File: src/rtl/port_arbiter_if.sv
// Signal bundle between one output-port arbiter, the four input FIFOs and the output mux.
// Handshake: a word moves downstream in the cycle after a grant only if ready_out was high when that grant was issued.
interface port_arbiter_if #(
    parameter int NUM_PORTS = 4,
    parameter int SEL_W     = 2
);
    logic [NUM_PORTS-1:0] req;
    logic                 ready_out;
    logic [NUM_PORTS-1:0] grant;
    logic [SEL_W-1:0]     mux_select;
    logic                 valid_out;
    logic                 busy;
    logic [3:0]           burst_cnt;
    logic [1:0]           state_dbg;

    modport master (
        input  req, ready_out,
        output grant, mux_select, valid_out, busy, burst_cnt, state_dbg
    );

    modport slave (
        output req, ready_out,
        input  grant, mux_select, valid_out, busy, burst_cnt, state_dbg
    );
endinterface

File: src/rtl/port_arbiter.sv
// Round-robin scheduler for one switch output port: picks an input FIFO, pops it in
// bounded bursts under downstream backpressure, and drives the output mux select.
module port_arbiter #(
    parameter int NUM_PORTS = 4,
    parameter int SEL_W     = 2,
    parameter int MAX_BURST = 4
) (
    input logic          clk,
    input logic          rst,
    port_arbiter_if.master bus
);
    typedef enum logic [1:0] {
        IDLE  = 2'd0,
        GRANT = 2'd1,
        XMIT  = 2'd2
    } state_t;

    localparam logic [3:0] MAX_B = 4'(MAX_BURST);

    state_t               state_q, state_d;
    logic [SEL_W-1:0]     ptr_q, ptr_d;
    logic [SEL_W-1:0]     sel_q, sel_d;
    logic [3:0]           cnt_q, cnt_d;
    logic [NUM_PORTS-1:0] grant_q, grant_d;
    logic                 valid_q, valid_d;
    logic                 busy_q;
    logic [SEL_W-1:0]     winner;

    // Descending scan so the last hit, i.e. the port closest after ptr, wins.
    always_comb begin
        winner = ptr_q;
        for (int k = NUM_PORTS; k >= 1; k--) begin
            if (bus.req[ptr_q + SEL_W'(k)]) winner = ptr_q + SEL_W'(k);
        end
    end

    always_comb begin
        state_d = state_q;
        ptr_d   = ptr_q;
        sel_d   = sel_q;
        cnt_d   = cnt_q;
        grant_d = '0;
        valid_d = 1'b0;
        case (state_q)
            IDLE: begin
                if (|bus.req) begin
                    sel_d   = winner;
                    cnt_d   = 4'd0;
                    state_d = GRANT;
                end
            end
            GRANT: begin
                if (!bus.req[sel_q]) begin
                    ptr_d   = sel_q;
                    state_d = IDLE;
                end else if (bus.ready_out) begin
                    grant_d = NUM_PORTS'(1) << sel_q;
                    cnt_d   = cnt_q + 4'd1;
                    state_d = XMIT;
                end
            end
            XMIT: begin
                // req here is post-pop, so a drained one-entry FIFO ends the burst.
                valid_d = 1'b1;
                if (cnt_q < MAX_B && bus.req[sel_q]) begin
                    state_d = GRANT;
                end else begin
                    ptr_d   = sel_q;
                    state_d = IDLE;
                end
            end
            default: state_d = IDLE;
        endcase
    end

    always_ff @(posedge clk) begin
        if (rst) begin
            state_q <= IDLE;
            ptr_q   <= SEL_W'(NUM_PORTS - 1);
            sel_q   <= '0;
            cnt_q   <= 4'd0;
            grant_q <= '0;
            valid_q <= 1'b0;
            busy_q  <= 1'b0;
        end else begin
            state_q <= state_d;
            ptr_q   <= ptr_d;
            sel_q   <= sel_d;
            cnt_q   <= cnt_d;
            grant_q <= grant_d;
            valid_q <= valid_d;
            busy_q  <= (state_d != IDLE);
        end
    end

    assign bus.grant      = grant_q;
    assign bus.mux_select = sel_q;
    assign bus.valid_out  = valid_q;
    assign bus.busy       = busy_q;
    assign bus.burst_cnt  = cnt_q;
    assign bus.state_dbg  = state_q;
endmodule

File: src/flat_wrapper.sv
// flat-port wrapper written by rule: the top's interface ports become plain ports
module port_arbiter_flat 
#(
    parameter int NUM_PORTS = 4,
    parameter int SEL_W     = 2,
    parameter int MAX_BURST = 4
)
  (clk, rst, bus_req, bus_ready_out, bus_grant, bus_mux_select, bus_valid_out, bus_busy, bus_burst_cnt, bus_state_dbg);
  port_arbiter_if #(.NUM_PORTS(NUM_PORTS), .SEL_W(SEL_W)) bus_i ();
  input logic clk;
  input logic rst;
  input wire logic [$bits(bus_i.req)-1:0] bus_req;
  input wire logic [$bits(bus_i.ready_out)-1:0] bus_ready_out;
  output wire logic [$bits(bus_i.grant)-1:0] bus_grant;
  output wire logic [$bits(bus_i.mux_select)-1:0] bus_mux_select;
  output wire logic [$bits(bus_i.valid_out)-1:0] bus_valid_out;
  output wire logic [$bits(bus_i.busy)-1:0] bus_busy;
  output wire logic [$bits(bus_i.burst_cnt)-1:0] bus_burst_cnt;
  output wire logic [$bits(bus_i.state_dbg)-1:0] bus_state_dbg;
  assign bus_i.req = bus_req;
  assign bus_i.ready_out = bus_ready_out;
  assign bus_grant = bus_i.grant;
  assign bus_mux_select = bus_i.mux_select;
  assign bus_valid_out = bus_i.valid_out;
  assign bus_busy = bus_i.busy;
  assign bus_burst_cnt = bus_i.burst_cnt;
  assign bus_state_dbg = bus_i.state_dbg;
  port_arbiter #(.NUM_PORTS(NUM_PORTS), .SEL_W(SEL_W), .MAX_BURST(MAX_BURST)) u_core (.clk(clk), .rst(rst), .bus(bus_i));
endmodule
File: config.mk
export PLATFORM = asap7
export DESIGN_NAME = port_arbiter_flat
export DESIGN_NICKNAME = d
export VERILOG_FILES = /design/src/rtl/port_arbiter_if.sv /design/src/rtl/port_arbiter.sv /design/src/flat_wrapper.sv
export SDC_FILE = /design/constraint.sdc
export NUM_CORES = 1
export LEC_CHECK = 0
export BUFFER_PORTS_ARGS = -buffer_cell BUFx4_ASAP7_75t_R
export CAP_MARGIN = 20
export CORE_MARGIN = 2
export CORE_UTILIZATION = 40
export CORNER = BC
export DETAILED_ROUTE_END_ITERATION = 16
export PLACE_DENSITY_LB_ADDON = 0.2
export SLEW_MARGIN = 15
export SYNTH_ARGS = -nofsm -noshare
export SYNTH_HDL_FRONTEND = slang
export SYNTH_SLANG_ARGS = --single-unit
File: constraint.sdc
# times in ps, capacitances in fF
create_clock -name clk -period 340 [get_ports clk]
set_input_delay 51 -clock clk [delete_from_list [all_inputs] [get_ports clk]]
set_output_delay 51 -clock clk [all_outputs]
set_load 1 [all_outputs]
==> flow_metrics.env, run 1 <==
export IMPL_numCtsBuffers=3
export IMPL_status="complete, no violations"
export IMPL_cpPeakStageDelay_ps=63
export IMPL_wirelength_um=255
export IMPL_rsz0062_at_grt="false"
export IMPL_postRouteAntennaNets=0
export IMPL_place_hpwl_um=207
export IMPL_yosys_top_cells_area="DFFHQNx1, INVx1, OA211x2"
export IMPL_grt_overflow_total=0
export IMPL_avgViaCountPerCell=5.91
export IMPL_comb_power_share_pct=28.7
export IMPL_grt_max_degree=10
export IMPL_crit_fanout=9
export IMPL_cp_data_required_time_ps=289
export IMPL_synthArstFlopShare_pct=0
export IMPL_syn_to_final_growth_pct=25.5
export IMPL_grt_pass1_wl_um=418
export IMPL_p_int_mw=0.123
export IMPL_hold_buffers=0
export IMPL_yosys_area_top_type="DFFHQNx1"
export IMPL_finalSetupTns_ps=0
export IMPL_num_vias=934
export IMPL_p_leak_nw=9.22
export IMPL_grt_pass1_vias=885
export IMPL_cts_setup_buffers=0
export IMPL_hp_class="input pin to flip-flop"
export IMPL_total_power_mw=0.179
export IMPL_critPathKind="flip-flop to output pin"
export IMPL_avgRoutedWirePerCell_um=1.61
export IMPL_final_setup_worst_slack_ps=153
export IMPL_worst_slew_pin_slew_ps=58.4
export IMPL_nNetsFinal=128
export IMPL_synth_nets=106
export IMPL_cts_sinks=16
export IMPL_power_switching_mw=0.0558
export IMPL_setup_viol=0
export IMPL_synth_seq_area_share_pct=38.1
export IMPL_drt_iter0_markers=48
export IMPL_cts_root_buffer="BUFx2"
export IMPL_slew_limit_headroom_pct=81.8
export IMPL_finalMaxSlewViolations=0
export IMPL_crit_family="flip-flops"
export IMPL_syn_cell_area_um2=12.2
export IMPL_synth_top_area_share_pct=38.1
export IMPL_finalHoldViolCount=0
export IMPL_syn_avg_cell_area_um2=0.124
export IMPL_period_needed_ps=187
export IMPL_end_kind="output pin"
export IMPL_drive_above_1_share_pct=40.8
export IMPL_start_kind="flip-flop"
export IMPL_clock_latency_ps=33
export IMPL_coreArea_um2=28.0
export IMPL_tritoncts="built"
export IMPL_fillCellCount=150
export IMPL_grt_usage_pct=3.62
export IMPL_power_frac_clock_pct=24.0
export IMPL_synth_most_common_cell="INVx1"
export IMPL_path_cells="INVx1, BUFx4"
export IMPL_peakVddDrop_v=0.00469
export IMPL_htreeDepth=1
export IMPL_io_buffer_count=20
export IMPL_post_route_period_util_pct=54.9
export IMPL_crit_slowest_cell="DFFHQNx1"
export IMPL_ioPinCount=21
export IMPL_cts_clk_slew_worst_paths_ps=23
export IMPL_skew_ps=2.79
export IMPL_worstPathArrival_ps=136
export IMPL_seqPwrFrac_pct=47.3
export IMPL_max_clock_freq_ghz=5.36
export IMPL_power_density_nw_per_um2=11700
export IMPL_die_y_um=9.53
export IMPL_drc=0
export IMPL_die_x_um=9.53
export IMPL_synth_cell_types=26
export IMPL_yosys_top_cells_count="INVx1, DFFHQNx1, NAND2x1, OA211x2"
export IMPL_diodes=0
export IMPL_clock_path_buffers=2
export IMPL_ys_warn_count=1
export IMPL_dp_slack_ps=146
export IMPL_first_pass_iters=3
export IMPL_initial_core_util_pct=43.7
export IMPL_synth_ff_type="DFFHQNx1"
export IMPL_timing_critical_path_buf_inv=2
export IMPL_cts_resized=0
export IMPL_die_area_um2=90.8
export IMPL_rows=19
export IMPL_drv_cap=0
export IMPL_ys_ff_latch=16
export IMPL_syn_inst=99
export IMPL_place_congestion=0.510
export IMPL_p_sw_share_pct=31.2
per-stage QoR:
stage               hold slack (ps)  instances  instance area, µm²  utilization, %
detailed placement             43.7        154                15.0            53.7
global route                   31.1        158                15.4            54.9
global placement               44.0        154                15.0            53.7
finish                         31.7        158                15.4            54.9
CTS                            31.4        158                15.4            54.9
floorplan                      39.8         99                12.2               -
routing by layer:
metal	wire length (µm)	part of all wire, %	global-route usage (%)	vias to the layer above
M4	32	13	1.99	12
M5	12	4.7	1.38	0
M3	113	44	6.17	57
M1	-	-	-	381
M7	0	0	0	-
M2	96	38	8.27	484
M6	0	0	0	0
power by group through the flow:
stage	Clock [mW]	Combinational, mW	Sequential (mW)
2_1_floorplan	0	0.0425	0.0851
3_3_place_gp	0	0.0513	0.0876
3_5_place_dp	0	0.0514	0.0876
5_1_grt	0.0456	0.0541	0.0852
6_report	0.0430	0.0514	0.0847
4_1_cts	0.0434	0.0516	0.0847
state kept, by name, summed over array words and instances (netlist names):
name / flops
u_core.bus.state_dbg: 2
u_core.bus.valid_out: 1
u_core.bus.burst_cnt: 4
u_core.ptr_q: 2
u_core.bus.grant: 4
u_core.bus.mux_select: 2
u_core.bus.busy: 1
area by class of cell:
| type | instances | area, µm² | share of cell area [%] |
|---|---|---|---|
| clock buffer | 4 | 0.335 | 2.18 |
| multi-input combinational | 58 | 6.18 | 40.3 |
| tap | 38 | 1.11 | 7.22 |
| timing repair buffer | 20 | 2.04 | 13.3 |
| sequential | 16 | 4.67 | 30.4 |
| inverter | 22 | 1.02 | 6.65 |
cells in the final DEF, fill, tap and decap left out, types with 3 or more instances in the layout:
cell type,count
INVx1,20
BUFx2,3
NAND2x1,6
OA211x2,6
AND3x2,5
OAI21x1,3
AND3x1,5
BUFx4,20
AO21x1,4
OA21x2,5
DFFHQNx1,16
OR4x1,3
worst paths after layout:
check,startpoint,to,slack [ps],cells after the start
max,u_core.bus.mux_select[1],bus_mux_select[1],153,2
min,rst,u_core.bus.busy,32,2
max reg2reg,u_core.bus.mux_select[1],u_core.bus.grant[2],158,5
min reg2reg,u_core.bus.burst_cnt[2],u_core.bus.burst_cnt[2],44,1
logic make-up (layout without fill, tap and decap cells):
kind of cell | after synthesis | count (layout) | synth area share [%]
compound gates | 29 | 29 | 28.2
buf+inv | 25 | 46 | 11.3
flops | 16 | 16 | 38.1
simple gates | 29 | 29 | 22.3
(Power assumes the default switching activity.)
==> run 2, diff against run 1 <==
- clock period: 340 -> 150 ps (I/O delays scaled with it)
==> flow_metrics.env, run 2 (same netlist as run 1, synthesis figures left out) <==
export IMPL_place_hpwl_um=223
export IMPL_final_cell_mix="BUFx3, INVx1, BUFx4"
export IMPL_diodes=0
export IMPL_fillCellCount=163
export IMPL_drv_cap=0
export IMPL_p_leak_nw=12.0
export IMPL_status="complete, but fails checks"
export IMPL_power_density_nw_per_um2=25100
export IMPL_first_pass_iters=2
export IMPL_timing_critical_path_buf_inv=0
export IMPL_cts_clk_slew_worst_paths_ps=22
export IMPL_coreArea_um2=28.0
export IMPL_hp_class="input pin to flip-flop"
export IMPL_post_route_period_util_pct=108
export IMPL_worstPathArrival_ps=182
export IMPL_power_frac_clock_pct=19.2
export IMPL_place_congestion=0.511
export IMPL_numCtsBuffers=3
export IMPL_design_area_um2=17.9
export IMPL_seqPwrFrac_pct=42.2
export IMPL_power_switching_mw=0.134
export IMPL_worst_slew_pin_slew_ps=27.6
export IMPL_ioPinCount=21
export IMPL_crit_slowest_cell="DFFHQNx2"
export IMPL_critPathKind="flip-flop to flip-flop"
export IMPL_total_power_mw=0.448
export IMPL_fin_cells=183
export IMPL_io_buffer_count=20
export IMPL_syn_to_final_growth_pct=46.1
export IMPL_die_x_um=9.53
export IMPL_skew_ps=3.06
export IMPL_end_kind="flip-flop"
export IMPL_initial_core_util_pct=43.7
export IMPL_max_clock_freq_ghz=6.18
export IMPL_grt_pass1_wl_um=443
export IMPL_avgViaCountPerCell=5.56
export IMPL_grt_max_degree=10
export IMPL_crit_family="compound AO/OA/AOI/OAI gates"
export IMPL_path_cells="NAND2x1, OA211x2, OA21x2, OR3x1, AOI221x1"
export IMPL_wirelength_um=265
export IMPL_nNetsFinal=153
export IMPL_rows=19
export IMPL_dpl_cell_area_um2=17.1
export IMPL_drive_above_1_share_pct=53.8
export IMPL_die_y_um=9.53
export IMPL_grt_pass1_vias=1023
export IMPL_postRouteAntennaNets=0
export IMPL_crit_fanout=6
export IMPL_clock_path_buffers=2
export IMPL_rsz0062_at_grt="true"
export IMPL_dp_slack_ps=-15.0
export IMPL_finalHoldViolCount=0
export IMPL_finalSetupTns_ps=-58.2
export IMPL_final_common_cell="BUFx3"
export IMPL_post_route_util_pct=63.9
export IMPL_p_int_mw=0.314
export IMPL_drc=0
export IMPL_start_kind="flip-flop"
export IMPL_grt_usage_pct=3.71
export IMPL_cpPeakStageDelay_ps=52
export IMPL_violations="setup timing"
export IMPL_peakVddDrop_v=0.0110
export IMPL_final_setup_worst_slack_ps=-11.7
export IMPL_num_vias=1017
export IMPL_cts_root_buffer="BUFx2"
export IMPL_place_inst=177
export IMPL_slew_limit_headroom_pct=91.4
export IMPL_htreeDepth=1
export IMPL_cts_sinks=16
export IMPL_avgRoutedWirePerCell_um=1.45
export IMPL_drt_iter0_markers=42
export IMPL_cp_data_required_time_ps=170
export IMPL_p_sw_share_pct=30.0
export IMPL_die_area_um2=90.8
export IMPL_finalMaxSlewViolations=0
export IMPL_grt_overflow_total=0
export IMPL_period_needed_ps=162
export IMPL_clock_latency_ps=32
export IMPL_hold_buffers=0
export IMPL_fin_hold_ws_ps=4.65
export IMPL_comb_power_share_pct=38.7
export IMPL_setup_viol=11
export IMPL_tritoncts="built"
## run 2: cell types whose count changed in the layout (fill, tap and decap cells not counted), sizes merged
cell  delta
BUF     +25
## run 2: worst register-to-register path, stage by stage, from the launching register on
cell and delay (ps):
DFFHQNx2 52, NAND2x1 8, OA211x2 31, OA21x2 23, OR3x1 24, AOI221x1 12
## run 2: per-layer routing
layer / GRT usage [%] / vias up / wire, µm
M2: 8.08 / 525 / 100
M1: - / 431 / -
M4: 2.13 / 12 / 34
M3: 6.75 / 49 / 118
M6: 0 / 0 / 0
M7: 0 / - / 0
M5: 1.24 / 0 / 12
## run 2: final cells by class
cell class              count  area [µm²]  area share [%]
clock buffers               4       0.292            1.63
inverters                  22        1.06            5.95
multi-input cells          58        6.30            35.2
flip-flops and latches     16        4.69            26.3
well taps                  38        1.11            6.20
repair buffers             45        4.42            24.7
## run 2: power by group through the flow
stage	Clock [mW]	Combinational, mW	Sequential (mW)
after floorplan	0	0.0959	0.193
after global placement	0	0.160	0.195
after detailed placement	0	0.161	0.195
after CTS	0.0875	0.169	0.189
after global routing	0.0933	0.181	0.190
final	0.0859	0.173	0.189
## run 2: what timing repair did
item,in CTS,in global routing
setup buffers,1,2
resized for setup,5,6
endpoints found under the setup margin,12,14
pin swaps,6,4
## run 2: worst paths after layout
kind / to / slack, ps / from / cells after the start
setup reg to reg: u_core.bus.burst_cnt[2] / -12 / u_core.bus.mux_select[1] / 5
hold / removal: u_core.bus.busy / 5 / rst / 2
hold reg to reg: u_core.bus.burst_cnt[2] / 43 / u_core.bus.burst_cnt[2] / 1
setup / recovery: u_core.bus.burst_cnt[2] / -12 / u_core.bus.mux_select[1] / 5
==> run 3, diff against run 2 <==
- SETUP_SLACK_MARGIN: default -> 40.0
==> flow_metrics.env, run 3 (same netlist as run 1, synthesis figures left out) <==
export IMPL_status="complete, but fails checks"
export IMPL_violations="setup timing"
export IMPL_critPathKind="flip-flop to flip-flop"
export IMPL_die_area_um2=90.8
export IMPL_finalHoldViolCount=0
export IMPL_die_x_um=9.53
export IMPL_slew_limit_headroom_pct=90.2
export IMPL_finalSetupTns_ps=-65.5
export IMPL_grt_usage_pct=3.80
export IMPL_reg2reg_slack_ps=-13
export IMPL_reg2regPathDepth=5
export IMPL_postRouteAntennaNets=0
export IMPL_crit_fanout=4
export IMPL_setup_viol=12
export IMPL_max_clock_freq_ghz=6.15
export IMPL_power_density_nw_per_um2=25200
export IMPL_dpl_cell_area_um2=16.7
export IMPL_place_congestion=0.510
export IMPL_design_area_um2=18.6
export IMPL_num_vias=1043
export IMPL_cp_data_required_time_ps=171
export IMPL_clock_latency_ps=32
export IMPL_end_kind="flip-flop"
export IMPL_nNetsFinal=154
export IMPL_start_kind="flip-flop"
export IMPL_avgRoutedWirePerCell_um=1.50
export IMPL_first_pass_iters=4
export IMPL_hp_class="input pin to flip-flop"
export IMPL_timing_rr_end="u_core.bus.burst_cnt[2]"
export IMPL_wirelength_um=276
export IMPL_total_power_mw=0.469
export IMPL_rows=19
export IMPL_die_y_um=9.53
export IMPL_drt_iter0_markers=17
export IMPL_skew_ps=2.47
export IMPL_crit_path_end="u_core.bus.burst_cnt[2]"
export IMPL_drc=0
export IMPL_final_setup_worst_slack_ps=-12.6
export IMPL_clock_path_buffers=2
export IMPL_htreeDepth=1
export IMPL_io_buffer_count=20
export IMPL_drv_cap=0
export IMPL_grt_pass1_wl_um=446
export IMPL_syn_to_final_growth_pct=52.1
export IMPL_grt_pass1_vias=1011
export IMPL_avgViaCountPerCell=5.67
export IMPL_dp_slack_ps=-18.3
export IMPL_coreArea_um2=28.0
export IMPL_post_route_util_pct=66.5
export IMPL_period_needed_ps=163
export IMPL_diodes=0
export IMPL_cts_root_buffer="BUFx2"
export IMPL_grt_max_degree=10
export IMPL_r2r_start="u_core.bus.mux_select[0]"
export IMPL_worstHoldStart="rst"
export IMPL_rsz0062_at_grt="true"
export IMPL_drive_above_1_share_pct=58.2
export IMPL_fin_hold_ws_ps=4.31
export IMPL_final_cell_mix="BUFx3, INVx1, DFFHQNx1"
export IMPL_grt_overflow_total=0
export IMPL_cts_sinks=16
export IMPL_crit_path_start="u_core.bus.mux_select[0]"
export IMPL_worst_slew_pin_slew_ps=31.3
export IMPL_initial_core_util_pct=43.7
export IMPL_post_route_period_util_pct=108
export IMPL_tritoncts="built"
export IMPL_finalMaxSlewViolations=0
export IMPL_numCtsBuffers=3
export IMPL_worstPathArrival_ps=184
export IMPL_p_leak_nw=13.2
export IMPL_final_common_cell="BUFx3"
export IMPL_place_hpwl_um=219
export IMPL_place_inst=171
export IMPL_peakVddDrop_v=0.0113
export IMPL_ioPinCount=21
export IMPL_cts_clk_slew_worst_paths_ps=22
export IMPL_hold_buffers=0
export IMPL_fin_cells=184
export IMPL_fillCellCount=162
run 3: cell count changes in the layout (fill, tap and decap cells not counted):
| cell | previous run | this run |
|---|---|---|
| BUFx4 | 19 | 7 |
| BUFx4f | 1 | 8 |
| AND3x1 | 4 | 3 |
| INVx2 | 0 | 5 |
| INVx1 | 19 | 14 |
| BUFx6f | 3 | 10 |
| BUFx2 | 4 | 3 |
| AND3x4 | 1 | 2 |
run 3: final cells by class:
| class | instances | area (µm²) | share of cell area (%) |
|---|---|---|---|
| Multi-Input combinational cell | 58 | 6.42 | 34.5 |
| Timing Repair Buffer | 46 | 4.91 | 26.4 |
| Sequential cell | 16 | 4.69 | 25.2 |
| Inverter | 22 | 1.14 | 6.11 |
| Tap cell | 38 | 1.11 | 5.96 |
| Clock buffer | 4 | 0.335 | 1.80 |
run 3: power breakdown:
part | leakage, nW | internal [mW] | total (mW) | switching, mW
logic | 10.3 | 0.107 | 0.184 | 0.0772
clock network | 0.217 | 0.0431 | 0.0961 | 0.0530
registers | 2.62 | 0.179 | 0.189 | 0.0106
run 3: repair_timing:
action / CTS / global route
gates resized for setup: 31 / 4
pin swaps: 11 / 4
setup buffers: 6 / 3
setup endpoints to repair: 29 / 29
run 3: how the worst min path moves through the flow:
stage / endpoint / slack [ps] / depth (start not counted)
3_3_place_gp: u_core.bus.busy / 41 / 2
2_1_floorplan: u_core.bus.busy / 38 / 2
4_1_cts: u_core.bus.busy / 3 / 2
6_report: u_core.bus.busy / 4 / 2
3_5_place_dp: u_core.bus.busy / 41 / 2
5_1_grt: u_core.bus.busy / 3 / 2
run 3: critical path, cell delays in order, from the launching register on:
cell and delay (ps):
DFFHQNx2 51, INVx3 7, OA211x2 34, OA21x2 22
OR3x1 23, AOI221x1 13
run 3: metal layers:
metal	vias up	GRT usage (%)	wire length (µm)
M1	433	-	-
M2	543	7.64	102
M3	54	7.67	135
M4	13	2.04	30
M5	0	1.10	8
M6	0	0	0
M7	-	0	0
